$ cat src/rtl/fifo_push_arbiter.sv
// Round-robin push arbiter for a shared FIFO: grants bursts of up to BURST beats per
// producer and keeps a conservative occupancy mirror so the FIFO is never overrun.
module fifo_push_arbiter #(
    parameter int unsigned NREQ   = 4,
    parameter int unsigned DATA_W = 32,
    parameter int unsigned DEPTH  = 8,
    parameter int unsigned BURST  = 4
) (
    input  logic                       clk,
    input  logic                       rst,
    input  logic [NREQ-1:0]            req_valid,
    input  logic [NREQ*DATA_W-1:0]     req_data,
    output logic [NREQ-1:0]            req_ready,
    output logic [NREQ-1:0]            gnt,
    input  logic                       pop_req,
    input  logic                       fifo_empty,
    output logic                       fifo_push,
    output logic [DATA_W-1:0]          fifo_push_data,
    output logic                       fifo_pop,
    output logic [$clog2(DEPTH+1)-1:0] level,
    output logic                       busy
);

    localparam int unsigned IW = $clog2(NREQ);
    localparam int unsigned CW = $clog2(DEPTH+1);
    localparam int unsigned BW = $clog2(BURST+1);

    localparam logic [0:0] StIdle = 1'b0;
    localparam logic [0:0] StOwn  = 1'b1;

    logic [0:0]        state_q, state_d;
    logic [NREQ-1:0]   gnt_q, gnt_d;
    logic [IW-1:0]     last_q, last_d;
    logic [BW-1:0]     bcnt_q, bcnt_d;
    logic [CW-1:0]     cnt_q, cnt_d;
    logic              push_q, push_d;
    logic [DATA_W-1:0] push_data_q, push_data_d;

    logic              full;
    logic              owner_valid;
    logic              accept;
    logic [DATA_W-1:0] owner_data;
    logic              win_found;
    logic [IW-1:0]     win_idx;
    int unsigned       cand;

    // While owning, last_q is the owner index.
    assign full        = (cnt_q == CW'(DEPTH));
    assign owner_valid = req_valid[last_q];
    assign accept      = (state_q == StOwn) && owner_valid && !full;
    assign req_ready   = gnt_q & {NREQ{~full}};
    assign fifo_pop    = pop_req & ~fifo_empty;

    assign gnt            = gnt_q;
    assign fifo_push      = push_q;
    assign fifo_push_data = push_data_q;
    assign level          = cnt_q;
    assign busy           = (state_q == StOwn);

    always_comb begin
        owner_data = '0;
        for (int unsigned i = 0; i < NREQ; i++) begin
            if (last_q == IW'(i)) begin
                owner_data = req_data[i*DATA_W +: DATA_W];
            end
        end
    end

    // Search upward from last+1, wrapping, so the previous owner has lowest priority.
    always_comb begin
        win_found = 1'b0;
        win_idx   = last_q;
        cand      = 0;
        for (int unsigned k = 1; k <= NREQ; k++) begin
            cand = (k + 32'(last_q)) % NREQ;
            if (!win_found && req_valid[IW'(cand)]) begin
                win_found = 1'b1;
                win_idx   = IW'(cand);
            end
        end
    end

    always_comb begin
        state_d     = state_q;
        gnt_d       = gnt_q;
        last_d      = last_q;
        bcnt_d      = bcnt_q;
        push_d      = 1'b0;
        push_data_d = push_data_q;
        case (state_q)
            StIdle: begin
                if (win_found) begin
                    state_d          = StOwn;
                    gnt_d            = '0;
                    gnt_d[win_idx]   = 1'b1;
                    last_d           = win_idx;
                    bcnt_d           = '0;
                end
            end
            StOwn: begin
                if (accept) begin
                    push_d      = 1'b1;
                    push_data_d = owner_data;
                    bcnt_d      = bcnt_q + 1'b1;
                end
                if (!owner_valid || (accept && bcnt_q == BW'(BURST-1))) begin
                    state_d = StIdle;
                    gnt_d   = '0;
                end
            end
            default: state_d = StIdle;
        endcase
    end

    // Mirror counts at accept time, one cycle ahead of the FIFO write.
    always_comb begin
        cnt_d = cnt_q;
        if (accept && !fifo_pop) begin
            cnt_d = cnt_q + 1'b1;
        end else if (!accept && fifo_pop && cnt_q != '0) begin
            cnt_d = cnt_q - 1'b1;
        end
    end

    always_ff @(posedge clk or posedge rst) begin
        if (rst) begin
            state_q     <= StIdle;
            gnt_q       <= '0;
            last_q      <= IW'(NREQ-1);
            bcnt_q      <= '0;
            cnt_q       <= '0;
            push_q      <= 1'b0;
            push_data_q <= '0;
        end else begin
            state_q     <= state_d;
            gnt_q       <= gnt_d;
            last_q      <= last_d;
            bcnt_q      <= bcnt_d;
            cnt_q       <= cnt_d;
            push_q      <= push_d;
            push_data_q <= push_data_d;
        end
    end

endmodule

$ cat config.mk
export PLATFORM = asap7
export DESIGN_NAME = fifo_push_arbiter
export DESIGN_NICKNAME = d
export VERILOG_FILES = /design/src/rtl/fifo_push_arbiter.sv
export SDC_FILE = /design/constraint.sdc
export NUM_CORES = 1
export LEC_CHECK = 0
export BUFFER_PORTS_ARGS = -buffer_cell BUFx4_ASAP7_75t_R
export CORE_ASPECT_RATIO = 2
export CORE_UTILIZATION = 25
export CORNER = BC
export CTS_CLUSTER_SIZE = 28
export DETAILED_ROUTE_END_ITERATION = 12
export GPL_ROUTABILITY_DRIVEN = 0
export GPL_TIMING_DRIVEN = 0
export PLACE_DENSITY_LB_ADDON = 0.1
export SYNTH_ARGS = -nofsm -noshare
export SYNTH_HDL_FRONTEND = slang
export SYNTH_SLANG_ARGS = --single-unit
$ cat constraint.sdc
# times in ps, capacitances in fF
create_clock -name clk -period 290 [get_ports clk]
set_clock_uncertainty 15 [all_clocks]
set_input_delay 58 -clock clk [delete_from_list [all_inputs] [get_ports clk]]
set_output_delay 58 -clock clk [all_outputs]
set_load 1 [all_outputs]
==> impl.org, run 1 <==
** Routing
- For this block, wires on M2 add up to between 500 and 600 um.
- Total M3 wirelength after detailed routing :: about 850 um
- DR WL/cell :: a little over 2 um
- Routed WL :: 1700 um
- The detailed router finished its first iteration with between 100 and 150 violations.
- Via count of the routed design :: around 4.8k
- Avg Vias per Cell :: between 5 and 6
- Count of antenna-violating nets left after detailed routing :: 0
- DRC violation count after routing :: 0
- Length of routed M4 wiring :: approximately 120 um
- Before antenna repair, the detailed router went through 4 iterations.

** Global routing
- After global routing the overflow that remains totals 0.
- Entering global routing, the biggest net connects 20 pins.
- The via count of the first global-routing pass came to 5012.
- Global-route wire length before repair :: 2580 um
- Global router's overall resource usage :: 7.57%

** Floorplan
- The floorplan step defined a die boundary enclosing 276 um^2.
- The die is around 12 um wide.
- For this configuration, the core starts out at a cell density of between 20% and 30%.
- Chip Height :: 22.5 um
- Row generation in the floorplan step produced between 70 and 80 rows.
- between 150 and 200 I/O pins were placed.
- The core region is between 200 and 250 um^2.

** STA
- Headroom to the max-slew limit came out at ~67%.
- Final count of hold timing violations :: 0
- Highest Clock Rate :: around 3.8 GHz
- Setup TNS after final layout :: 0 ps
- Endpoints failing setup :: 0
- Number of max-slew violations in the final report :: 0
- Final worst setup slack :: approximately 27 ps
- Min Tclk post-route :: 263 ps
- The worst path uses 90.8% of the clock period.
- Setup repair after global routing left no endpoint under its margin.
- Slew at the pin with the worst max-slew slack :: around 100 ps

** Pwr
- In this run the power density over the cells is between 20000 and 30000 nW/um^2.
- Leakage :: a little over 40 nW
- Total power :: about 0.0022 W
- IR analysis of the VDD net gives a maximum drop of between 5 and 6 mV.

** Synthesis
- Largest area contributor in the synthesized netlist :: DFFASRHQNx1_ASAP7_75t_R
- After technology mapping, the gate count stands at approximately 450.
- In this run the mean area of a mapped cell was roughly 0.12 um^2.
- The number of different library cells used by synthesis comes to 28.
- The top cell type by area accounts for between 30% and 40% of the synthesized area.
- Summing every instance area after synthesis gives between 50 and 60 um^2.
- After synthesis, flip-flops and latches occupy roughly a third of the total area.
- Synth top area cells :: DFFASRHQNx1_ASAP7_75t_R (34%), OA211x2_ASAP7_75t_R (15%), NAND2x1_ASAP7_75t_R (12%)
- Total number of yosys warnings :: 1
- Number of synthesized register bits :: 47

** Clocking
- Root buffer selected by CTS :: BUFx4_ASAP7_75t_R
- Post-CTS setup buffers :: 0
- After clock tree synthesis, the flow added hold-fix buffers numbering 0.
- TritonCTS built the clock tree.
- Gates resized, CTS repair :: 0
- Clock sinks :: 47
- H-tree depth :: 2
- Clock slew at the register clock pins of the worst setup and hold paths :: roughly 22 ps
- In this run the deepest clock path goes through 2 buffers.
- Number of CTS-inserted buffers :: 5
- Clock latency on the worst-skew pair, taken at its later pin, is 46 ps.

** Placed design
- Timing analysis after detailed placement gives a worst setup slack of ~9.3 ps.
- Port Buf Inserts :: roughly 180
- Detailed placer's ending HPWL :: approximately 1400 um

** Job
- The tool flagged a number of max-cap violations equal to 0.

** Critical path
- Data arrives at the worst endpoint at between 150 and 200 ps.
- CP Data Required Time :: 217 ps
- Number of buffers and inverters on the critical path :: 1
- The startpoint identified for the worst register-to-register timing path is level[0]$_DFFE_PP0P_.
- The largest single stage delay on the critical path is around 58 ps.
- The critical path goes through AND3x1 > AND2x2 > NOR2x1 > BUFx4.
- For this design, the slowest cell found on the critical path is DFFASRHQNx1_ASAP7_75t_R.
- R2r setup slk :: between 30 and 40 ps
- STA classifies the critical path startpoint as a register.
- For the worst flop-to-flop path, the logic depth is 7.
- Of all nets on the critical path, the largest fanout is 5.
- Critical register-to-register path endpoint :: level[1]$_DFFE_PP0P_
- Family with the most delay on the worst path :: simple AND/OR/NAND/NOR gates
- STA classifies the critical path endpoint as an output port.
- CP Class :: register to output port

** Outcome
- The run finished with clean final reports.

** Finish
- Cells with a size suffix above 1 make up between 40 and 50% of the layout.
- N_diodes :: 0
- At the end of the flow, the number of nets in the layout was roughly 830.
- Compared with the post-synthesis result, the final layout area differs by 49.9%.
- Layout fillers :: roughly 1.1k

** Min path
- The min-delay analysis places its worst path in the category register to register.
- Hold wc startpoint :: fifo_push_data[31]$_DFFE_PP0P_
- Hold depth :: 1
- The worst hold path terminates at fifo_push_data[31]$_DFFE_PP0P_.
## registers in the layout (all words and copies together), names as in the netlist
signal	flops
last_q	2
busy	1
level	4
fifo_push_data	32
fifo_push	1
gnt	4
bcnt_q	3
## layer usage
metal / GRT usage (%) / vias to the layer above
M1: - / 1894
M2: 13.4 / 2512
M3: 16.2 / 256
M4: 2.37 / 126
M5: 4.90 / 2
M6: 0 / 2
M7: 0 / -
## through the flow
stage	utilization, %	cells	cell area [um^2]	hold slack, ps
after floorplan	-	499	54.6	21.9
after global placement	37.5	831	77.5	23.0
after detailed placement	37.8	833	78.0	22.9
after CTS	38.1	841	78.8	23.2
after global routing	38.1	841	78.8	22.5
final	38.1	841	78.8	22.9
## cell families after synthesis
kind of cell | share of synthesized area, %
buffers and inverters | 15.3
and+or+nand+nor | 22.0
AOI/OAI and AO/OA | 27.7
DFF | 33.9
xor gates and xnor gates | 0.610
adders and majority gates | 0.388
other | 0.0832
## how the worst max path moves through the flow
| stage | from | endpoint | slack [ps] | cells past startpoint |
|---|---|---|---|---|
| 6_report | level[0]$_DFFE_PP0P_ | req_ready[0] | 27 | 4 |
| 5_1_grt | level[0]$_DFFE_PP0P_ | req_ready[2] | 18 | 4 |
| 4_1_cts | level[0]$_DFFE_PP0P_ | req_ready[0] | 24 | 4 |
| 3_5_place_dp | fifo_empty | level[1]$_DFFE_PP0P_ | 9 | 9 |
| 3_3_place_gp | fifo_empty | level[1]$_DFFE_PP0P_ | 10 | 9 |
| 2_1_floorplan | fifo_empty | level[1]$_DFFE_PP0P_ | 37 | 8 |
## synth_stat cells
cell / number
INVx1_ASAP7_75t_R: 117
NAND2x1_ASAP7_75t_R: 73
OA211x2_ASAP7_75t_R: 66
DFFASRHQNx1_ASAP7_75t_R: 47
OAI21x1_ASAP7_75t_R: 33
OR3x1_ASAP7_75t_R: 33
BUFx2_ASAP7_75t_R: 21
AND3x1_ASAP7_75t_R: 7
BUFx6f_ASAP7_75t_R: 7
NOR2x1_ASAP7_75t_R: 6
OAI22x1_ASAP7_75t_R: 6
AO21x1_ASAP7_75t_R: 5
AO221x1_ASAP7_75t_R: 4
AND2x2_ASAP7_75t_R: 3
OA21x2_ASAP7_75t_R: 3
OR4x1_ASAP7_75t_R: 3
AO22x1_ASAP7_75t_R: 2
AO32x1_ASAP7_75t_R: 2
BUFx4f_ASAP7_75t_R: 2
INVx2_ASAP7_75t_R: 2
NAND3x1_ASAP7_75t_R: 2
OR2x2_ASAP7_75t_R: 2
XNOR2x2_ASAP7_75t_R: 2
AND4x1_ASAP7_75t_R: 1
AOI211x1_ASAP7_75t_R: 1
FAx1_ASAP7_75t_R: 1
OA22x2_ASAP7_75t_R: 1
TIEHIx1_ASAP7_75t_R: 1
## final cells by class
class	count	area [um^2]	area share (%)
sequential	47	17.8	22.6
timing repair buffer	184	19.1	24.2
tap	150	4.37	5.55
buffer	30	2.78	3.54
multi-input combinational	256	26.7	33.9
clock buffer	5	0.510	0.648
clock inverter	3	0.233	0.296
inverter	119	5.23	6.64
tie	47	2.06	2.61
## power breakdown
part	switching, W	leakage (nW)	internal (W)
clock	0.0000875	0.544	0.0000476
sequential	0.000104	5.36	0.000419
combinational	0.000731	35.7	0.000801
## cells in the final DEF (no fill, tap or decap), drive strengths merged, types with 5 or more instances in the layout
cell type and count:
BUF 219, INV 122, NAND2 73, OA211 66
DFFASRHQN 47, TIEHI 47, OR3 33, OAI21 33
AND3 7, OAI22 6, NOR2 6, AO21 5
(Power assumes the default switching activity.)
==> run 2: changes to the inputs <==
--- a/config.mk
+++ b/config.mk
@@ -14,6 +14,7 @@
 export GPL_ROUTABILITY_DRIVEN = 0
 export GPL_TIMING_DRIVEN = 0
 export PLACE_DENSITY_LB_ADDON = 0.1
+export SETUP_SLACK_MARGIN = 50.0
 export SYNTH_ARGS = -nofsm -noshare
 export SYNTH_HDL_FRONTEND = slang
 export SYNTH_SLANG_ARGS = --single-unit
==> impl.org, run 2 (synthesis gave the netlist of run 1 again) <==
** Floorplan
- The die extent in y came to 22.5 um (unchanged).
- The overall die width came to 12.3 um (unchanged).
- Initial Utilization :: 25.4% (unchanged)
- Placeable core area :: 207 um^2 (unchanged)
- The number of rows in the core area came to 75 (unchanged).
- The die footprint came to 276 um^2 (unchanged).
- The total I/O pin count was 183 (unchanged).

** Clocking
- Number of hold buffers added after cts :: 0 (unchanged)
- The count of H-tree levels built during CTS was 2 (unchanged).
- Clock slew at the register clock pins of the worst setup and hold paths :: 20 ps (-2 ps)
- Root buffer selected by CTS :: BUFx4_ASAP7_75t_R
- The clock sink count came to 47 (unchanged).
- Number of CTS-inserted buffers :: 5 (unchanged)
- The maximum number of buffers from clock root to sink came to 2 (unchanged).
- TritonCTS built the clock tree.
- Worst-skew pair later-pin latency :: 44 ps (about the same)

** Global routing
- The M4 track demand over resource is 2.30% (-0.073 points).
- Maximum number of pins on one net before global-route repair :: 20 (unchanged)
- Most Crowded Layer GR :: M3
- Number of global-route vias before repair :: 4961 (-1.0%)
- Residual overflow from global routing :: 0 (unchanged)
- The M2 track demand over resource in global routing came to 13.3% (-0.11 points).
- The global routing usage summed across all routing layers was 7.58% (+0.011 points).
- The global-route track usage on M3 came to 16.1% (-0.065 points).
- The first-pass GRT wire length was 2580 um (unchanged).

** Finish
- The library cell used most frequently in the layout, excluding fill and tap cells, is BUFx4_ASAP7_75t_R.
- Net total in the final layout :: 833 (+0.73%)
- The number of antenna cells inserted is 0 (unchanged).
- Commonest non-fill, non-tap cells in the layout :: BUFx4_ASAP7_75t_R (187), INVx1_ASAP7_75t_R (115), NAND2x1_ASAP7_75t_R (72), OA211x2_ASAP7_75t_R (66)
- Area growth, synth to finish :: 51.1%
- The number of flip-flops under the largest register name is 32 (unchanged).
- The final non-filler cell total was 847 (+0.71%).
- The filler cell count in the final layout came to 1113 (-1.8%).
- The share of post-route cells with drive strength above 1 is 44.6% (+1.1 points).

** STA
- Setup repair after global routing could not meet its margin everywhere.
- The worst max-slew margin expressed relative to the limit was 66.9% (-0.41 points).
- Final worst-path cycle share :: 85.2% (-5.6 points)
- Final count of hold timing violations :: 0 (unchanged)
- Slew at the pin with the worst max-slew slack :: 106 ps (+1.32 ps)
- The count of endpoints failing setup in the final report was 0 (unchanged).
- The worst hold-check slack came to 22.8 ps (-0.0454 ps).
- The max-slew violation count is 0 (unchanged).
- The final critical path time including I/O delays and setup was 247 ps (-16.3 ps).
- Setup TNS after final layout :: 0 ps (unchanged)
- Highest Clock Rate :: 4.05 GHz (+6.6%)

** Critical path
- Crit Reg-Reg Startpoint :: last_q[1]$_DFFE_PP1P_
- Tracing the worst setup path back leads to its startpoint at last_q[1]$_DFFE_PP1P_.
- The worst setup path is captured at a register.
- Delay of the slowest cell on the worst path :: 44 ps (-13 ps)
- Library cell contributing the largest single delay on the critical path :: DFFASRHQNx1_ASAP7_75t_R
- Critical path fanouts, max :: 5 (unchanged)
- Data arrival time at the worst-slack endpoint :: 266 ps (+75 ps)
- The setup path with the least slack is of type register to register.
- The critical path goes through BUFx6f > NAND2x1 > OA211x2 > OR4x1 > FAx1 > INVx1 > AND3x1 > AO221x1.
- CP Data Required Time :: 308 ps (+91 ps)
- Kind of start point of the critical path :: register

** Routing
- The length of the first detailed-routing pass in iterations is 4 (unchanged).
- The number of routed nets with antenna violations is 0 (unchanged).
- The number of DRC markers after the initial detailed-route iteration is 70 (-41%).
- DRC violation count after routing :: 0 (unchanged)
- The final wirelength is 1710 um (+0.65%).
- Avg Vias per Cell :: 5.72 (+0.37%)
- The wire length per cell after detailed routing came to 2.02 um (about the same).
- Via count of the routed design :: 4844 (+1.1%)

** Pwr
- The cell leakage power came to 42.2 nW (+1.4%).
- Power per cell area :: 27900 nW/um^2 (+0.49%)
- Peak supply drop :: 5.06 mV (-15%)
- Total power :: 0.00222 W (+1.3%)

** Min path
- Hold wc startpoint :: fifo_push_data[13]$_DFFE_PP0P_
- HP Class :: register to register

** Placed design
- The post-DP HPWL came to 1430 um (+0.82%).
- Port Buf Inserts :: 182 (unchanged)
- The number of instances in the placed design was 833 (unchanged).

** Job
- The count of max-cap constraint violations was 0 (unchanged).

** Outcome
- Result of the run :: complete, no violations
## run 2: cell types whose count changed in the layout (fill, tap and decap cells not counted), sizes merged
cell,delta
INV,-1
BUF,+7
## run 2: where the power goes
| group | internal (W) | leakage, nW | switching [W] | total [W] |
|---|---|---|---|---|
| logic | 0.000822 | 36.3 | 0.000749 | 0.00157 |
| registers | 0.000419 | 5.36 | 0.0000960 | 0.000515 |
| clock network | 0.0000497 | 0.522 | 0.0000825 | 0.000132 |
| total | 0.00129 | 42.2 | 0.000928 | 0.00222 |
## run 2: through the flow
stage,utilization [%],setup WS [ps],cell area (um^2)
after CTS,38.4,41.4,79.4
after global placement,37.6,20.4,77.6
final,38.4,42.9,79.4
after global routing,38.4,35.6,79.4
after floorplan,-,47.8,54.7
after detailed placement,37.8,17.2,78.1
## run 2: timing repair
action / CTS / global route
resized for setup: 1 / 0
gates cloned: 0 / 0
setup endpoints to repair: 6 / 6
hold endpoints to repair: 0 / 0
pin swaps: 2 / 1
setup buffers: 6 / 0
## run 2: worst max-delay path: cells and delay by family, from the launching register on
family                   cells  cell delay (ps)
AO/OA/AOI/OAI                2               46
adder cells (fa/ha/maj)      1               44
buffers and inverters        2               28
flip-flops                   1               44
AND/OR/NAND/NOR              3               57
## run 2: path summary, 6_finish.rpt
kind	depth (start not counted)	slack [ps]	end
max	8	43	level[1]$_DFFE_PP0P_
max reg2reg	8	43	level[1]$_DFFE_PP0P_
min reg2reg	1	23	fifo_push_data[13]$_DFFE_PP0P_
min in group asynchronous	2	24	fifo_push_data[27]$_DFFE_PP0P_
min	1	23	fifo_push_data[13]$_DFFE_PP0P_
max in group asynchronous	3	169	last_q[1]$_DFFE_PP1P_
## run 2: cell type report
class	instances	area, um^2	share of cell area, %
sequential	47	17.8	22.4
buffer	30	2.78	3.51
inverter	119	5.26	6.63
multi-input combinational	256	26.8	33.8
tie	47	2.06	2.59
clock inverter	2	0.146	0.184
timing repair buffer	190	19.6	24.6
clock buffer	6	0.583	0.735
tap	150	4.37	5.51
## run 2: metal layers
| layer | routed length [um] | vias up |
|---|---|---|
| M1 | - | 1907 |
| M5 | 193 | 8 |
| M6 | 0 | 6 |
| M7 | 0 | - |
| M3 | 845 | 272 |
| M4 | 122 | 123 |
| M2 | 546 | 2528 |
==> run 3: changes to the inputs <==
--- a/config.mk
+++ b/config.mk
@@ -6,7 +6,6 @@
 export NUM_CORES = 1
 export LEC_CHECK = 0
 export BUFFER_PORTS_ARGS = -buffer_cell BUFx4_ASAP7_75t_R
-export CORE_ASPECT_RATIO = 2
 export CORE_UTILIZATION = 25
 export CORNER = BC
 export CTS_CLUSTER_SIZE = 28
==> impl.org, run 3 (synthesis gave the netlist of run 1 again) <==
** Clocking
- The maximum number of buffers from clock root to sink was 2 (unchanged).
- H-tree depth :: 2 (unchanged)
- Worst-skew pair later-pin latency :: 44 ps (about the same)
- Clock sinks :: 47 (unchanged)
- Root buffer selected by CTS :: BUFx4_ASAP7_75t_R
- Clock tree from TritonCTS :: done
- Number of CTS-inserted buffers :: 5 (unchanged)
- Clock slew at the register clock pins of the worst setup and hold paths :: 21 ps (about the same)

** STA
- The final critical path time including I/O delays and setup is 248 ps (+0.937 ps).
- The share of the cycle needed by the critical path after routing came to 85.5% (+0.32 points).
- Slew HR :: 67.7% (+0.82 points)
- The worst hold-check slack is 22.8 ps (+0.00720 ps).
- Number of max-slew violations in the final report :: 0 (unchanged)
- RSZ-0062 raised after global routing :: true
- The count of endpoints failing setup in the final report is 0 (unchanged).
- The sum of negative setup slack was 0 ps (unchanged).
- Slew at the pin with the worst max-slew slack :: 103 ps (-2.61 ps)
- Highest Clock Rate :: 4.03 GHz (-0.38%)
- Final count of hold timing violations :: 0 (unchanged)

** Pwr
- The internal power component was 0.00132 W (+2.5%).
- Gate power share :: 69.8% (-1.0 points)
- The switching power share of the total is 41.2% (-0.60 points).
- Net switching power :: 0.000927 W (about the same)
- The proportion of power drawn by the clock network is 7.3% (+1.3 points).
- The power density over cell area is 28700 nW/um^2 (+2.7%).
- The total design power was 0.00225 W (+1.4%).
- Peak supply drop :: 4.98 mV (-1.7%)
- The cell leakage power is 42.5 nW (+0.77%).
- The sequential fraction of design power is 22.8% (-0.4 points).

** Critical path
- In this run the worst setup path begins at last_q[1]$_DFFE_PP1P_.
- Kind of start point of the critical path :: register
- The slowest stage of the critical path belongs to the cell DFFASRHQNx1_ASAP7_75t_R.
- Crit Reg-Reg Startpoint :: last_q[1]$_DFFE_PP1P_
- Critical register-to-register path endpoint :: level[1]$_DFFE_PP0P_
- Critical path fanouts, max :: 5 (unchanged)
- The number of cells on the worst reg-to-reg path is 8 (unchanged).
- The count of buffering cells on the critical path with inverters included is 2 (unchanged).
- In this run the worst setup path terminates at level[1]$_DFFE_PP0P_.
- The number of gates on the worst path with buffers counted was 8 (unchanged).
- The required time of the critical path was 309 ps (about the same).
- Crit end category :: register
- The reg-to-reg setup timing slack is 42 ps (about the same).
- Delay of the slowest cell on the worst path :: 44 ps (about the same)
- Crit path cell chain :: BUFx6f > NAND2x1 > OA211x2 > OR4x1 > FAx1 > INVx1 > AND3x1 > AO221x1
- CP Class :: register to register
- Broken down by cell family, the worst path's largest delay share belongs to simple AND/OR/NAND/NOR gates.
- Data arrival time at the worst-slack endpoint :: 267 ps (about the same)

** Finish
- The library cell used most frequently in the layout, excluding fill and tap cells, is BUFx4_ASAP7_75t_R.
- The number of flip-flops under the largest register name is 32 (unchanged).
- Sequential cell area :: 17.8 um^2 (unchanged)
- Layout fillers :: 1137 (+2.2%)
- The share of post-route cells with drive strength above 1 is 44.6% (unchanged).
- Commonest non-fill, non-tap cells in the layout :: BUFx4_ASAP7_75t_R (187), INVx1_ASAP7_75t_R (115), NAND2x1_ASAP7_75t_R (72), OA211x2_ASAP7_75t_R (66)
- The area growth from synthesis to layout is 49.2%.
- The area of the multi-input gates is 26.8 um^2 (unchanged).
- The final net count came to 833 (unchanged).
- N_diodes :: 0 (unchanged)
- Fraction of the core area covered by cells at the end of the flow :: 38.0% (-0.42 points)

** Global routing
- The via count of the first global-routing pass was 4997 (+0.73%).
- Global-route wire length before repair :: 2470 um (-4.2%)
- Global router's overall resource usage :: 7.28% (-0.30 points)
- The pin count of the biggest net entering global routing is 18 (-10%).
- Residual overflow from global routing :: 0 (unchanged)

** Floorplan
- Die ar. :: 272 um^2 (-1.3%)
- The overall die width was 16.5 um (+35%).
- # rows :: 53 (-29%)
- Chip Height :: 16.5 um (-27%)
- Initial Utilization :: 25.5% (+0.043 points)
- Placeable core area :: 206 um^2 (-0.17%)
- The total I/O pin count is 183 (unchanged).

** Routing
- The length of the first detailed-routing pass in iterations was 3 (-1).
- The number of vias per cell was 6.09 (+6.5%).
- The number of DRC markers after the initial detailed-route iteration is 85 (+21%).
- DR WL/cell :: 2.03 um (+0.60%)
- The number of remaining DRC errors was 0 (unchanged).
- Count of antenna-violating nets left after detailed routing :: 0 (unchanged)
- The final wirelength was 1630 um (-4.6%).
- The via count is 4893 (+1.0%).

** Min path
- The tightest min-delay check is of the register to register type.

** Outcome
- Result of the run :: complete, no violations

** Placed design
- Port Buf Inserts :: 182 (unchanged)
- Detailed placer's ending HPWL :: 1310 um (-8.4%)

** Job
- The count of max-cap constraint violations was 0 (unchanged).
==> run 3: cell count changes in the layout (fill, tap and decap cells not counted), sizes merged <==
| cell | before | now |
|---|---|---|
| BUF | 226 | 227 |
| INV | 121 | 120 |
==> run 3: timing repair <==
action	in CTS	in global routing
hold buffers	0	0
pin swaps	2	2
setup buffers	5	1
endpoints found under the setup margin	5	5
resized for setup	1	0
==> run 3: area by class of cell <==
class / instances / share of cell area, %
sequential: 47 / 22.7
buffer: 30 / 3.55
clock buffer: 7 / 1.17
timing repair buffer: 190 / 25.0
tap: 106 / 3.94
clock inverter: 1 / 0.0930
multi-input combinational: 256 / 34.2
tie: 47 / 2.62
inverter: 119 / 6.71
==> run 3: worst min path at each step <==
stage,start,to,slack [ps],cells after the start
CTS,fifo_push_data[0]$_DFFE_PP0P_,fifo_push_data[0]$_DFFE_PP0P_,23,1
global placement,fifo_push_data[8]$_DFFE_PP0P_,fifo_push_data[8]$_DFFE_PP0P_,23,1
detailed placement,fifo_push_data[0]$_DFFE_PP0P_,fifo_push_data[0]$_DFFE_PP0P_,23,1
floorplan,fifo_push_data[18]$_DFFE_PP0P_,fifo_push_data[18]$_DFFE_PP0P_,22,1
global route,fifo_push_data[3]$_DFFE_PP0P_,fifo_push_data[3]$_DFFE_PP0P_,24,1
finish,fifo_push_data[0]$_DFFE_PP0P_,fifo_push_data[0]$_DFFE_PP0P_,23,1
==> run 3: per-layer routing <==
layer  GRT usage (%)  wire length, um  vias up  part of all wire, %
M1                 -                -     1906                    -
M2              15.7              621     2597                   38
M3              14.3              728      289                   45
M4              2.92              167      101                   10
M5              2.83              112        0                  6.9
M6                 0                0        0                    0
M7                 0                0        -                    0
==> run 3: stage by stage <==
| step | instances | area, um^2 | setup WS [ps] |
|---|---|---|---|
| final | 803 | 78.4 | 42.0 |
| after global routing | 803 | 78.4 | 34.5 |
| after CTS | 802 | 78.3 | 40.9 |
| after detailed placement | 789 | 76.8 | 19.5 |
| after global placement | 787 | 76.3 | 21.4 |
| after floorplan | 499 | 54.7 | 47.8 |
==> run 3: power groups by stage <==
stage | logic, W | registers, W | clock network [W]
6_report | 0.00157 | 0.000514 | 0.000165
3_3_place_gp | 0.00155 | 0.000531 | 0
5_1_grt | 0.00165 | 0.000522 | 0.000177
3_5_place_dp | 0.00156 | 0.000532 | 0
4_1_cts | 0.00159 | 0.000515 | 0.000170
2_1_floorplan | 0.00113 | 0.000520 | 0
